[config.mk]
export PLATFORM = ihp-sg13g2
export DESIGN_NAME = fir_sequencer
export DESIGN_NICKNAME = d
export VERILOG_FILES = /design/src/rtl/fir_pkg.sv /design/src/rtl/fir_enable_pipe.sv /design/src/rtl/fir_sequencer.sv
export SDC_FILE = /design/constraint.sdc
export NUM_CORES = 1
export LEC_CHECK = 0
export BUFFER_PORTS_ARGS = -buffer_cell sg13g2_buf_2
export CAP_MARGIN = 10
export CORE_AREA = 25 25 88 91
export CTS_CLUSTER_DIAMETER = 120
export DETAILED_ROUTE_END_ITERATION = 8
export DIE_AREA = 0 0 113 116
export MAX_ROUTING_LAYER = Metal4
export PLACE_DENSITY = 0.41
export RECOVER_POWER = 100
export SETUP_SLACK_MARGIN = 0.5
export SLEW_MARGIN = 25
export SYNTH_ARGS = -nofsm -noshare
export SYNTH_HDL_FRONTEND = slang
export SYNTH_SLANG_ARGS = --single-unit
[constraint.sdc]
create_clock -name clk -period 2 [get_ports clk]
set_clock_uncertainty 0.2 [all_clocks]
set_input_delay 0.4 -clock clk [delete_from_list [all_inputs] [get_ports clk]]
set_output_delay 0.4 -clock clk [all_outputs]
set_load 0.1 [all_outputs]
[src/rtl/fir_pkg.sv]
// Shared types and helpers for the folded symmetric FIR sequencer.
// Provides the FSM state type, the default half-length and address helpers.
package fir_pkg;

  typedef enum logic [2:0] {
    IDLE,
    SHIFT,
    ACCUM,
    DRAIN,
    DONE
  } state_t;

  localparam int N_TAPS_DEF = 16;
  localparam int N_HALF     = N_TAPS_DEF / 2;

  function automatic int n_half(input int n_taps);
    return n_taps / 2;
  endfunction

  // Reverse tap walks the mirrored half of the delay line.
  function automatic int rev_addr(input int k, input int nh);
    return nh - 1 - k;
  endfunction

endpackage

[src/rtl/fir_enable_pipe.sv]
// Delays tap_active/first_tap by PIPE_LAT cycles to align MAC enables.
// Ports: clk, rst (async high), i_tap_active, i_first_tap -> o_mac_en, o_mac_clr.
module fir_enable_pipe #(
  parameter int PIPE_LAT = 2
) (
  input  logic clk,
  input  logic rst,
  input  logic i_tap_active,
  input  logic i_first_tap,
  output logic o_mac_en,
  output logic o_mac_clr
);

  logic [PIPE_LAT-1:0] r_act;
  logic [PIPE_LAT-1:0] r_first;

  // Shift-left form keeps the PIPE_LAT=1 case free of empty slices.
  always_ff @(posedge clk or posedge rst) begin
    if (rst) begin
      r_act   <= '0;
      r_first <= '0;
    end else begin
      r_act   <= (r_act << 1) | PIPE_LAT'(i_tap_active);
      r_first <= (r_first << 1) | PIPE_LAT'(i_first_tap);
    end
  end

  assign o_mac_en  = r_act[PIPE_LAT-1];
  assign o_mac_clr = r_first[PIPE_LAT-1];

endmodule

[src/rtl/fir_sequencer.sv]
// Single-clock control FSM for the folded symmetric FIR datapath.
// Ports: in_valid/in_ready sample handshake; shift_en, addr_fwd, addr_rev,
// rom_addr, mac_clr, mac_en datapath controls; busy; out_valid/out_ready.
module fir_sequencer
  import fir_pkg::*;
#(
  parameter int N_TAPS     = 16,
  parameter int WIDTH_ADDR = 3,
  parameter int PIPE_LAT   = 2
) (
  input  logic                  clk,
  input  logic                  rst,
  input  logic                  in_valid,
  output logic                  in_ready,
  output logic                  shift_en,
  output logic [WIDTH_ADDR-1:0] addr_fwd,
  output logic [WIDTH_ADDR-1:0] addr_rev,
  output logic [WIDTH_ADDR-1:0] rom_addr,
  output logic                  mac_clr,
  output logic                  mac_en,
  output logic                  busy,
  output logic                  out_valid,
  input  logic                  out_ready
);

  localparam int NH = n_half(N_TAPS);
  // Counter serves both ACCUM (to NH-1) and DRAIN (to PIPE_LAT-1 <= 3).
  localparam int CW = (WIDTH_ADDR > 2) ? WIDTH_ADDR : 2;
  localparam logic [CW-1:0] K_LAST = CW'(NH - 1);
  localparam logic [CW-1:0] P_LAST = CW'(PIPE_LAT - 1);

  if (N_TAPS < 4 || (N_TAPS % 2) != 0 ||
      $clog2(N_TAPS / 2) != WIDTH_ADDR ||
      PIPE_LAT < 1 || PIPE_LAT > 4) begin : g_bad_param
    $error("fir_sequencer: illegal parameters");
  end

  state_t        r_state;
  state_t        w_state_nxt;
  logic [CW-1:0] r_k;
  logic [CW-1:0] w_k_nxt;
  logic          w_accum;
  logic          w_first;

  always_ff @(posedge clk or posedge rst) begin
    if (rst) begin
      r_state <= IDLE;
      r_k     <= '0;
    end else begin
      r_state <= w_state_nxt;
      r_k     <= w_k_nxt;
    end
  end

  always_comb begin
    w_state_nxt = r_state;
    w_k_nxt     = r_k;
    unique case (r_state)
      IDLE: begin
        if (in_valid) w_state_nxt = SHIFT;
      end
      SHIFT: begin
        w_k_nxt     = '0;
        w_state_nxt = ACCUM;
      end
      ACCUM: begin
        if (r_k == K_LAST) begin
          w_k_nxt     = '0;
          w_state_nxt = DRAIN;
        end else begin
          w_k_nxt = r_k + CW'(1);
        end
      end
      DRAIN: begin
        if (r_k == P_LAST) begin
          w_k_nxt     = '0;
          w_state_nxt = DONE;
        end else begin
          w_k_nxt = r_k + CW'(1);
        end
      end
      DONE: begin
        if (out_ready) w_state_nxt = IDLE;
      end
      default: begin
        w_k_nxt     = '0;
        w_state_nxt = IDLE;
      end
    endcase
  end

  assign w_accum = (r_state == ACCUM);
  assign w_first = w_accum && (r_k == '0);

  assign in_ready  = (r_state == IDLE);
  assign busy      = (r_state != IDLE);
  assign shift_en  = (r_state == SHIFT);
  assign out_valid = (r_state == DONE);

  assign addr_fwd = w_accum ? r_k[WIDTH_ADDR-1:0] : '0;
  assign rom_addr = addr_fwd;
  assign addr_rev = w_accum ?
    WIDTH_ADDR'(rev_addr(int'(r_k), NH)) : '0;

  fir_enable_pipe #(
    .PIPE_LAT (PIPE_LAT)
  ) u_pipe (
    .clk          (clk),
    .rst          (rst),
    .i_tap_active (w_accum),
    .i_first_tap  (w_first),
    .o_mac_en     (mac_en),
    .o_mac_clr    (mac_clr)
  );

endmodule

==> results.py, run 1 <==
metrics = {
    "run_status": {
        "outcome": "completed",
    },
    "critical_path": {
        "cpPeakStageDelay_ns": 0.26,
        "crit_family": "simple AND/OR/NAND/NOR gates",
        "worstSetupStartpointType": "register",
        "crit_chain": "nand2b_2 -> nand2b_1 -> inv_2 -> and2_1 -> buf_2",
        "path_max_fanout": 4,
        "crit_arrival_ns": 1.08,
        "endpoint_kind": "primary output",
        "critPathSlowestCell": "buf_2",
        "worst-setup-path-type": "register to primary output",
        "crit_required_ns": 1.40,
        "path_buf_inv": 2,
    },
    "placement": {
        "port_buffers": 18,
        "hpwl_um": 1448,
        "place.gp.congestion": 0.5918,
        "pre_cts_ws_ns": 0.4982,
        "dp_cells": 74,
    },
    "synthesis": {
        "synth_top_cell_by_area": "dfrbpq_1",
        "synth_top_area_frac": 0.5411,
        "synth_cell_type_count": 22,
        "synth-seq-cells": 10,
        "ys_seq_area_frac": 0.5411,
        "syn_inst": 56,
        "yosys-top-cells-area": "dfrbpq_1 (54%), and2_1 (6.0%), nor2_1 (4.8%), o21ai_1 (4.0%), nand2_1 (3.2%)",
        "syn_avg_cell_area_um2": 16.17,
        "netlist_area_um2": 905.4,
        "synth_warnings": 1,
        "synth_fp_nets": 60,
    },
    "grt": {
        "overflow": 0,
        "grt_max_degree": 9,
        "grt_pass1_wl_um": 3117,
        "track_usage": 0.03132,
        "antenna_found_initial": 0,
        "grt_pass1_vias": 451,
    },
    "finish": {
        "drive_above_1_share": 0.2706,
        "fin_cells": 85,
        "antennaDiodeCount": 0,
        "synthToLayoutAreaGrowth_pct": 46.09,
        "nNetsFinal": 90,
        "final_common_cell": "buf_1",
        "nFillCells": 279,
        "mostFrequentLayoutCells": "buf_1 (17), buf_2 (9), dfrbpq_1 (8)",
    },
    "detailed_routing": {
        "drc": 0,
        "vias": 430,
        "routed_wl_um": 2068,
        "routedWlPerCell_um": 24.33,
        "wl_metal2_um": 1242,
        "first_iter_violations": 13,
        "maxUsedRoutingLayer": "Metal3",
        "dr.pass1.iters": 2,
        "dr_wl_metal4_um": 0,
        "dr_wl_metal3_um": 826,
        "via_per_inst": 5.059,
        "ant_nets": 0,
    },
    "timing": {
        "period_needed_ns": 1.683,
        "setup-violations-final": 0,
        "relSlewSlack": 0.8306,
        "drv_fanout": 0,
        "finalMaxSlewViolations": 0,
        "tightest_slew_ns": 0.4248,
        "fin_crit_sh": 0.8413,
        "max_freq_mhz": 594.3,
        "final_critical_path_setup_slack_ns": 0.3175,
        "hold_viol": 0,
        "tns_ns": 0,
        "rsz0062_at_grt": "true",
    },
    "cts": {
        "cts_root_buffer": "buf_2",
        "path_clk_slew_ns": 0.06,
        "insertion_delay_ns": 0.16,
        "h-tree-depth": 1,
        "cts_buffers": 3,
        "cts.path.max_buffers": 2,
        "cts_tree": "built",
        "clock_sinks": 10,
    },
    "power_and_ir_drop": {
        "intPower_uw": 746.6,
        "power.share.combinational": 0.663,
        "total_power_uw": 1489,
        "p_leak_uw": 0.1753,
        "power_frac_clock": 0.050,
        "p_sw_uw": 742.5,
        "seqPwrFrac": 0.287,
        "pwr_density_cell_mw_per_mm2": 1126,
        "swShare": 0.4986,
        "ir_worst_vdd_mv": 4.828,
    },
    "floorplanning": {
        "start_util": 0.2258,
        "fp.dieW_um": 113,
        "fp.dieArea_mm2": 0.01311,
        "io_pins": 19,
        "taps": 0,
        "row_count": 17,
        "die_h_um": 116,
        "fp.coreArea_mm2": 0.004010,
    },
    "flow_run": {
        "drv_cap": 0,
    },
    "worst_hold_path": {
        "hp-class": "register to register",
    },
}
-- flip-flops by register name, summed over array words and instances, names as in the netlist --
register and cells:
r_k 3, u_pipe.r_first 2, r_state 3, u_pipe.r_act 2
-- power by group through the flow --
stage	logic (uW)	clock network, uW	registers [uW]
finish	987	75.1	427
global route	1040	87.8	436
CTS	1020	79.2	429
detailed placement	802	0	442
global placement	807	0	442
floorplan	634	0	503
-- path summary, 6_finish.rpt --
kind | to | startpoint | slack [ns] | cells past startpoint
worst max-delay path | rom_addr[0] | r_state[2] | 0.32 | 5
worst min-delay path | u_pipe.r_act[1] | u_pipe.r_act[0] | 0.001 | 0
worst max register to register | r_state[2] | r_k[2] | 0.99 | 4
worst min register to register | u_pipe.r_act[1] | u_pipe.r_act[0] | 0.001 | 0
max in group asynchronous | u_pipe.r_first[0] | rst | 1.02 | 3
min in group asynchronous | r_state[2] | rst | 0.31 | 2
-- final cells by class --
class                           instances  area [um^2]  share of cell area
Clock buffer                            4        34.47             0.02606
Timing Repair Buffer                   30        417.3              0.3155
Inverter                                4        25.40             0.01920
Sequential cell                        10        493.5              0.3731
Multi-Input combinational cell         37        352.0              0.2661
-- cell families (layout without fill, tap and decap cells) --
group,Yosys count,in the layout,synth area share
and+or+nand+nor,28,28,0.2806
buffers and inverters,9,38,0.07616
xor gates and xnor gates,1,1,0.01603
DFF,10,10,0.5411
AOI/OAI and AO/OA,8,8,0.08613
-- metal layers --
layer   track usage  vias to the layer above
Metal5            -                        -
Metal4            0                        0
Metal3      0.03387                        0
Metal2      0.05942                      184
Metal1            -                      246
-- per-stage QoR --
stage                 util  area, um^2  hold slack, ns
floorplan                -       967.1        -0.01642
global placement    0.2692        1080        -0.01517
detailed placement  0.2692        1080        -0.01578
CTS                 0.3398        1363        0.003858
global route        0.3299        1323         0.01137
finish              0.3299        1323        0.001215
-- repair_timing --
item                                    CTS  global route
pin swaps                                 2             1
gates cloned                              0             0
gates resized for setup                  24            10
hold buffers                              1             0
endpoints found under the setup margin   10            13
hold endpoints to repair                  1             0
setup buffers                             4             2
-- synth_stat cells --
| library cell | number |
|---|---|
| dfrbpq_1 | 10 |
| and2_1 | 6 |
| nor2_1 | 6 |
| nand2_1 | 4 |
| o21ai_1 | 4 |
| buf_1 | 3 |
| inv_1 | 3 |
| a21oi_1 | 2 |
| nand2b_1 | 2 |
| nand2b_2 | 2 |
| nor2b_1 | 2 |
| nor3_1 | 2 |
| a21o_1 | 1 |
| a22oi_1 | 1 |
| buf_2 | 1 |
| buf_4 | 1 |
| inv_2 | 1 |
| nand3_1 | 1 |
| nand3b_1 | 1 |
| nand4_1 | 1 |
| nor4_1 | 1 |
| xor2_1 | 1 |
(Power assumes the default switching activity.)
==> run 2, diff against run 1 <==
--- a/config.mk
+++ b/config.mk
@@ -5,6 +5,7 @@
 export SDC_FILE = /design/constraint.sdc
 export NUM_CORES = 1
 export LEC_CHECK = 0
+export ABC_AREA = 1
 export BUFFER_PORTS_ARGS = -buffer_cell sg13g2_buf_2
 export CAP_MARGIN = 10
 export CORE_AREA = 25 25 88 91
@@ -12,7 +13,7 @@
 export DETAILED_ROUTE_END_ITERATION = 8
 export DIE_AREA = 0 0 113 116
 export MAX_ROUTING_LAYER = Metal4
-export PLACE_DENSITY = 0.41
+export PLACE_DENSITY = 0.43
 export RECOVER_POWER = 100
 export SETUP_SLACK_MARGIN = 0.5
 export SLEW_MARGIN = 25
==> constraint.sdc (replaced) <==
create_clock -name clk -period 1.5 [get_ports clk]
set_clock_uncertainty 0.2 [all_clocks]
set_input_delay 0.3 -clock clk [delete_from_list [all_inputs] [get_ports clk]]
set_output_delay 0.3 -clock clk [all_outputs]
set_load 0.1 [all_outputs]
==> results.py, run 2 <==
metrics = {
    "synthesis": {
        "synth-seq-cells": 10,
        "syn_avg_cell_area_um2": 14.66,
        "synth_cell_type_count": 16,
        "synth_top_area_frac": 0.5222,
        "synth_fp_nets": 68,
        "synth_warnings": 1,
        "synth_top_cell_by_area": "dfrbpq_1",
        "syn_inst": 64,
        "ys_seq_area_frac": 0.5222,
        "synth_ff_type": "dfrbpq_1",
        "netlist_area_um2": 938.0,
        "netlist_top_cells_count": "dfrbpq_1 (10), inv_1 (10), nor2_1 (10)",
        "yosys-top-cells-area": "dfrbpq_1 (52%), nor2_1 (7.7%), nor2_2 (7.0%), inv_1 (5.8%), nand2_1 (3.9%)",
    },
    "timing": {
        "period_needed_ns": 1.397,
        "fin_hold_ws_ns": 0.001146,
        "rsz0062_at_grt": "true",
        "relSlewSlack": 0.8321,
        "max_freq_mhz": 715.8,
        "tns_ns": 0,
        "hold_viol": 0,
        "drv_fanout": 0,
        "fin_crit_sh": 0.9314,
        "tightest_slew_ns": 0.4209,
        "setup-violations-final": 0,
        "finalMaxSlewViolations": 0,
    },
    "floorplanning": {
        "fp.dieArea_mm2": 0.01311,
        "die_h_um": 116,
        "io_pins": 19,
        "fp.dieW_um": 113,
        "taps": 0,
        "row_count": 17,
        "start_util": 0.2339,
        "fp.coreArea_mm2": 0.004010,
    },
    "placement": {
        "dp_cells": 81,
        "placed_area_mm2": 0.001154,
        "hpwl_um": 1518,
        "port_buffers": 18,
        "place.gp.congestion": 0.5877,
    },
    "grt": {
        "grt_max_degree": 9,
        "overflow": 0,
        "antenna_found_initial": 0,
        "grt_pass1_vias": 518,
        "grt_pass1_wl_um": 3434,
        "track_usage": 0.03413,
    },
    "critical_path": {
        "crit_required_ns": 1.00,
        "critPathLaunch": "r_state[0]",
        "cpPeakStageDelay_ns": 0.22,
        "worstSetupStartpointType": "register",
        "worst-setup-path-type": "register to primary output",
        "crit_chain": "nor2_2 -> nand2_2 -> buf_2 -> nor2_2 -> buf_2",
        "path_max_fanout": 5,
        "crit_arrival_ns": 0.90,
        "endpoint_kind": "primary output",
        "critPathSlowestCell": "buf_2",
        "rr_startpoint": "r_state[0]",
    },
    "detailed_routing": {
        "first_iter_violations": 26,
        "dr.pass1.iters": 4,
        "drc": 0,
        "routed_wl_um": 2390,
        "vias": 576,
        "via_per_inst": 4.923,
        "routedWlPerCell_um": 20.43,
        "ant_nets": 0,
    },
    "finish": {
        "nNetsFinal": 122,
        "nFillCells": 262,
        "stdcell_area_mm2": 0.001667,
        "final_common_cell": "buf_1",
        "synthToLayoutAreaGrowth_pct": 77.76,
        "drive_above_1_share": 0.4188,
        "top_regs": "r_k (3), r_state (3)",
        "antennaDiodeCount": 0,
        "fin_cells": 117,
        "mostFrequentLayoutCells": "buf_1 (27), buf_2 (14), nor2_2 (9)",
    },
    "cts": {
        "path_clk_slew_ns": 0.06,
        "cts_root_buffer": "buf_2",
        "clock_sinks": 10,
        "cts_buffers": 3,
        "insertion_delay_ns": 0.16,
        "cts_tree": "built",
        "cts.path.max_buffers": 2,
        "h-tree-depth": 1,
    },
    "flow_run": {
        "drv_cap": 0,
    },
    "worst_hold_path": {
        "hold_start": "u_pipe.r_first[0]",
        "hp-class": "register to register",
    },
    "power_and_ir_drop": {
        "pwr_density_cell_mw_per_mm2": 1391,
        "p_leak_uw": 0.1604,
        "ir_worst_vdd_mv": 15.10,
    },
    "run_status": {
        "outcome": "completed",
    },
}
run 2: cell types whose count changed after synthesis, moves of 2 or more:
cell | previous run | this run
inv_2 | 1 | 3
nand2b_1 | 2 | 0
nand3_1 | 1 | 3
xnor2_1 | 0 | 2
and2_1 | 6 | 0
o21ai_1 | 4 | 2
nand2b_2 | 2 | 0
nor2_1 | 6 | 10
nand2_2 | 0 | 3
nor2_2 | 0 | 6
inv_1 | 3 | 10
run 2: power breakdown:
group | switching, uW | internal (uW)
clock | 57.6 | 47.3
sequential | 58.0 | 543
combinational | 1000 | 614
total | 1120 | 1200
run 2: final cells by class:
class	instances	area (um^2)	area share
inverter	13	103.4	0.06202
timing repair buffer	52	673.1	0.4037
sequential	10	495.3	0.2971
multi-input combinational	38	361.1	0.2165
clock buffer	4	34.47	0.02067
run 2: final timing paths:
kind	end	slack, ns	depth (start not counted)
max in group asynchronous	r_state[2]	0.63	3
min in group asynchronous	u_pipe.r_act[1]	0.31	2
hold reg to reg	u_pipe.r_first[1]	0.001	0
setup / recovery	addr_rev[1]	0.10	5
setup reg to reg	r_k[1]	0.18	11
hold / removal	u_pipe.r_first[1]	0.001	0
run 2: metal layers:
layer / GRT usage / wire [um] / vias to the layer above
Metal1: - / - / 307
Metal2: 0.06927 / 1470 / 253
Metal3: 0.03331 / 817 / 16
Metal4: 0 / 102 / 0
Metal5: - / 0 / -
run 2: cells by family (layout without fill, tap and decap cells):
group | count (synthesis) | in the layout | synth area share
compound gates | 4 | 4 | 0.03868
simple gates | 32 | 32 | 0.3037
xor+xnor | 2 | 2 | 0.03095
flops | 10 | 10 | 0.5222
buf+inv | 16 | 69 | 0.1044
run 2: repair_timing:
action / 4_1_cts / 5_1_grt
pin swaps: 8 / 7
hold endpoints to repair: 1 / 0
endpoints found under the setup margin: 19 / 22
gates cloned: 0 / 0
hold buffers: 1 / 0
resized for setup: 33 / 16
setup buffers: 18 / 13
run 2: per-stage QoR:
stage	utilization	worst slack, ns	power [uW]
2_1_floorplan	-	-0.04256	1612
3_3_place_gp	0.2878	0.2503	1770
3_5_place_dp	0.2878	0.2329	1761
4_1_cts	0.4000	0.1250	2285
5_1_grt	0.4158	0.04169	2440
6_report	0.4158	0.1029	2320
run 2: worst max-delay path, delay by kind of cell (launching register included):
kind	cells	cell delay (ns)
and+or+nand+nor	3	0.21
DFF	1	0.21
buffers and inverters	2	0.33
==> run 3, diff against run 2 <==
--- a/config.mk
+++ b/config.mk
@@ -8,10 +8,10 @@
 export ABC_AREA = 1
 export BUFFER_PORTS_ARGS = -buffer_cell sg13g2_buf_2
 export CAP_MARGIN = 10
-export CORE_AREA = 25 25 88 91
+export CORE_AREA = 20 20 83 86
 export CTS_CLUSTER_DIAMETER = 120
 export DETAILED_ROUTE_END_ITERATION = 8
-export DIE_AREA = 0 0 113 116
+export DIE_AREA = 0 0 103 106
 export MAX_ROUTING_LAYER = Metal4
 export PLACE_DENSITY = 0.43
 export RECOVER_POWER = 100
==> results.py, run 3 (same netlist as run 2, synthesis figures left out) <==
metrics = {
    "power_and_ir_drop": {
        "total_power_uw": 2293,
        "ir_worst_vdd_mv": 6.942,
        "p_leak_uw": 0.1482,
        "pwr_density_cell_mw_per_mm2": 1418,
    },
    "grt": {
        "grt_pass1_wl_um": 3340,
        "track_usage": 0.04088,
        "grt_pass1_vias": 546,
        "overflow": 0,
        "grt_max_degree": 9,
        "antenna_found_initial": 0,
    },
    "critical_path": {
        "crit_required_ns": 1.00,
        "worst-setup-path-type": "register to primary output",
        "worstSetupStartpointType": "register",
        "path_max_fanout": 3,
        "reg2reg_setup_slack_ns": 0.22,
        "r2r-end": "r_k[1]",
        "rr_startpoint": "r_state[1]",
        "crit_arrival_ns": 0.86,
        "r2r_cells": 10,
        "endpoint_kind": "primary output",
    },
    "timing": {
        "drv_fanout": 0,
        "hold_viol": 0,
        "setup-violations-final": 0,
        "tns_ns": 0,
        "max_freq_mhz": 735.6,
        "rsz0062_at_grt": "true",
        "period_needed_ns": 1.359,
        "relSlewSlack": 0.8320,
        "fin_hold_ws_ns": 0.004104,
        "tightest_slew_ns": 0.4211,
        "fin_crit_sh": 0.9063,
        "finalMaxSlewViolations": 0,
    },
    "finish": {
        "drive_above_1_share": 0.4775,
        "nNetsFinal": 116,
        "synthToLayoutAreaGrowth_pct": 72.34,
        "stdcell_area_mm2": 0.001617,
        "mostFrequentLayoutCells": "buf_1 (24), nor2_2 (12), buf_2 (11)",
        "nFillCells": 239,
        "top_regs": "r_k (3), r_state (3)",
        "final_common_cell": "buf_1",
        "final_core_util": 0.4284,
        "antennaDiodeCount": 0,
    },
    "flow_run": {
        "drv_cap": 0,
    },
    "detailed_routing": {
        "first_iter_violations": 25,
        "vias": 530,
        "dr.pass1.iters": 3,
        "routedWlPerCell_um": 19.90,
        "ant_nets": 0,
        "routed_wl_um": 2209,
        "via_per_inst": 4.775,
        "drc": 0,
    },
    "cts": {
        "path_clk_slew_ns": 0.06,
        "cts_tree": "built",
        "clock_sinks": 10,
        "cts_root_buffer": "buf_2",
        "insertion_delay_ns": 0.16,
        "cts_buffers": 3,
        "h-tree-depth": 1,
        "cts.path.max_buffers": 2,
    },
    "worst_hold_path": {
        "min_to": "u_pipe.r_first[1]",
        "hp-class": "register to register",
        "whs_path_depth": 0,
        "hold_start": "u_pipe.r_first[0]",
    },
    "floorplanning": {
        "fp.dieW_um": 103,
        "taps": 0,
        "row_count": 16,
        "fp.coreArea_mm2": 0.003774,
        "start_util": 0.2486,
        "die_h_um": 106,
        "io_pins": 19,
        "fp.dieArea_mm2": 0.01092,
    },
    "placement": {
        "hpwl_um": 1450,
        "placed_area_mm2": 0.001154,
        "place.gp.congestion": 0.6055,
        "port_buffers": 18,
    },
    "run_status": {
        "outcome": "completed",
    },
}
run 3: changes by cell type in the layout (fill, tap and decap cells not counted), sizes merged:
cell / change
buf: -6
run 3: area by class of cell:
| class | instances | area, um^2 | area share |
|---|---|---|---|
| repair buffers | 46 | 593.3 | 0.3670 |
| inverters | 13 | 103.4 | 0.06397 |
| flip-flops and latches | 10 | 493.5 | 0.3053 |
| clock buffers | 4 | 34.47 | 0.02132 |
| multi-input cells | 38 | 391.9 | 0.2424 |
run 3: power breakdown:
| group | internal [uW] | switching (uW) | total (uW) |
|---|---|---|---|
| Sequential | 542 | 63.5 | 605 |
| Clock | 47.2 | 54.6 | 102 |
| Combinational | 580 | 1010 | 1590 |
| Total | 1170 | 1120 | 2290 |
run 3: timing repair:
| action | 4_1_cts | 5_1_grt |
|---|---|---|
| setup endpoints to repair | 19 | 22 |
| hold buffers | 0 | 1 |
| pin swaps | 7 | 9 |
| gates resized for setup | 34 | 10 |
| setup buffers | 18 | 7 |
| hold endpoints to repair | 0 | 1 |
run 3: metal layers:
layer / GRT usage / wire, um / vias to the layer above
Metal1: - / - / 293
Metal2: 0.08046 / 1411 / 237
Metal3: 0.04180 / 797 / 0
Metal4: 0 / 0 / 0
Metal5: - / 0 / -
run 3: worst max-delay path, stage by stage, from the launching register on:
cell	delay, ns
dfrbpq_2	0.21
buf_1	0.10
inv_1	0.05
nor3_2	0.10
buf_2	0.24
run 3: worst max-delay path by stage:
stage / slack (ns) / from / depth (start not counted) / endpoint
detailed placement: 0.21 / r_state[0] / 4 / rom_addr[2]
finish: 0.14 / r_state[0] / 4 / shift_en
CTS: 0.18 / r_state[2] / 5 / addr_fwd[1]
global placement: 0.24 / r_state[2] / 4 / rom_addr[2]
global route: 0.08 / r_state[2] / 5 / addr_rev[2]
floorplan: -0.04 / r_state[2] / 4 / rom_addr[1]
run 3: stage by stage:
stage / cells / worst slack [ns]
finish: 111 / 0.1405
global route: 111 / 0.08329
CTS: 103 / 0.1751
detailed placement: 81 / 0.2148
global placement: 81 / 0.2377
floorplan: 64 / -0.04256
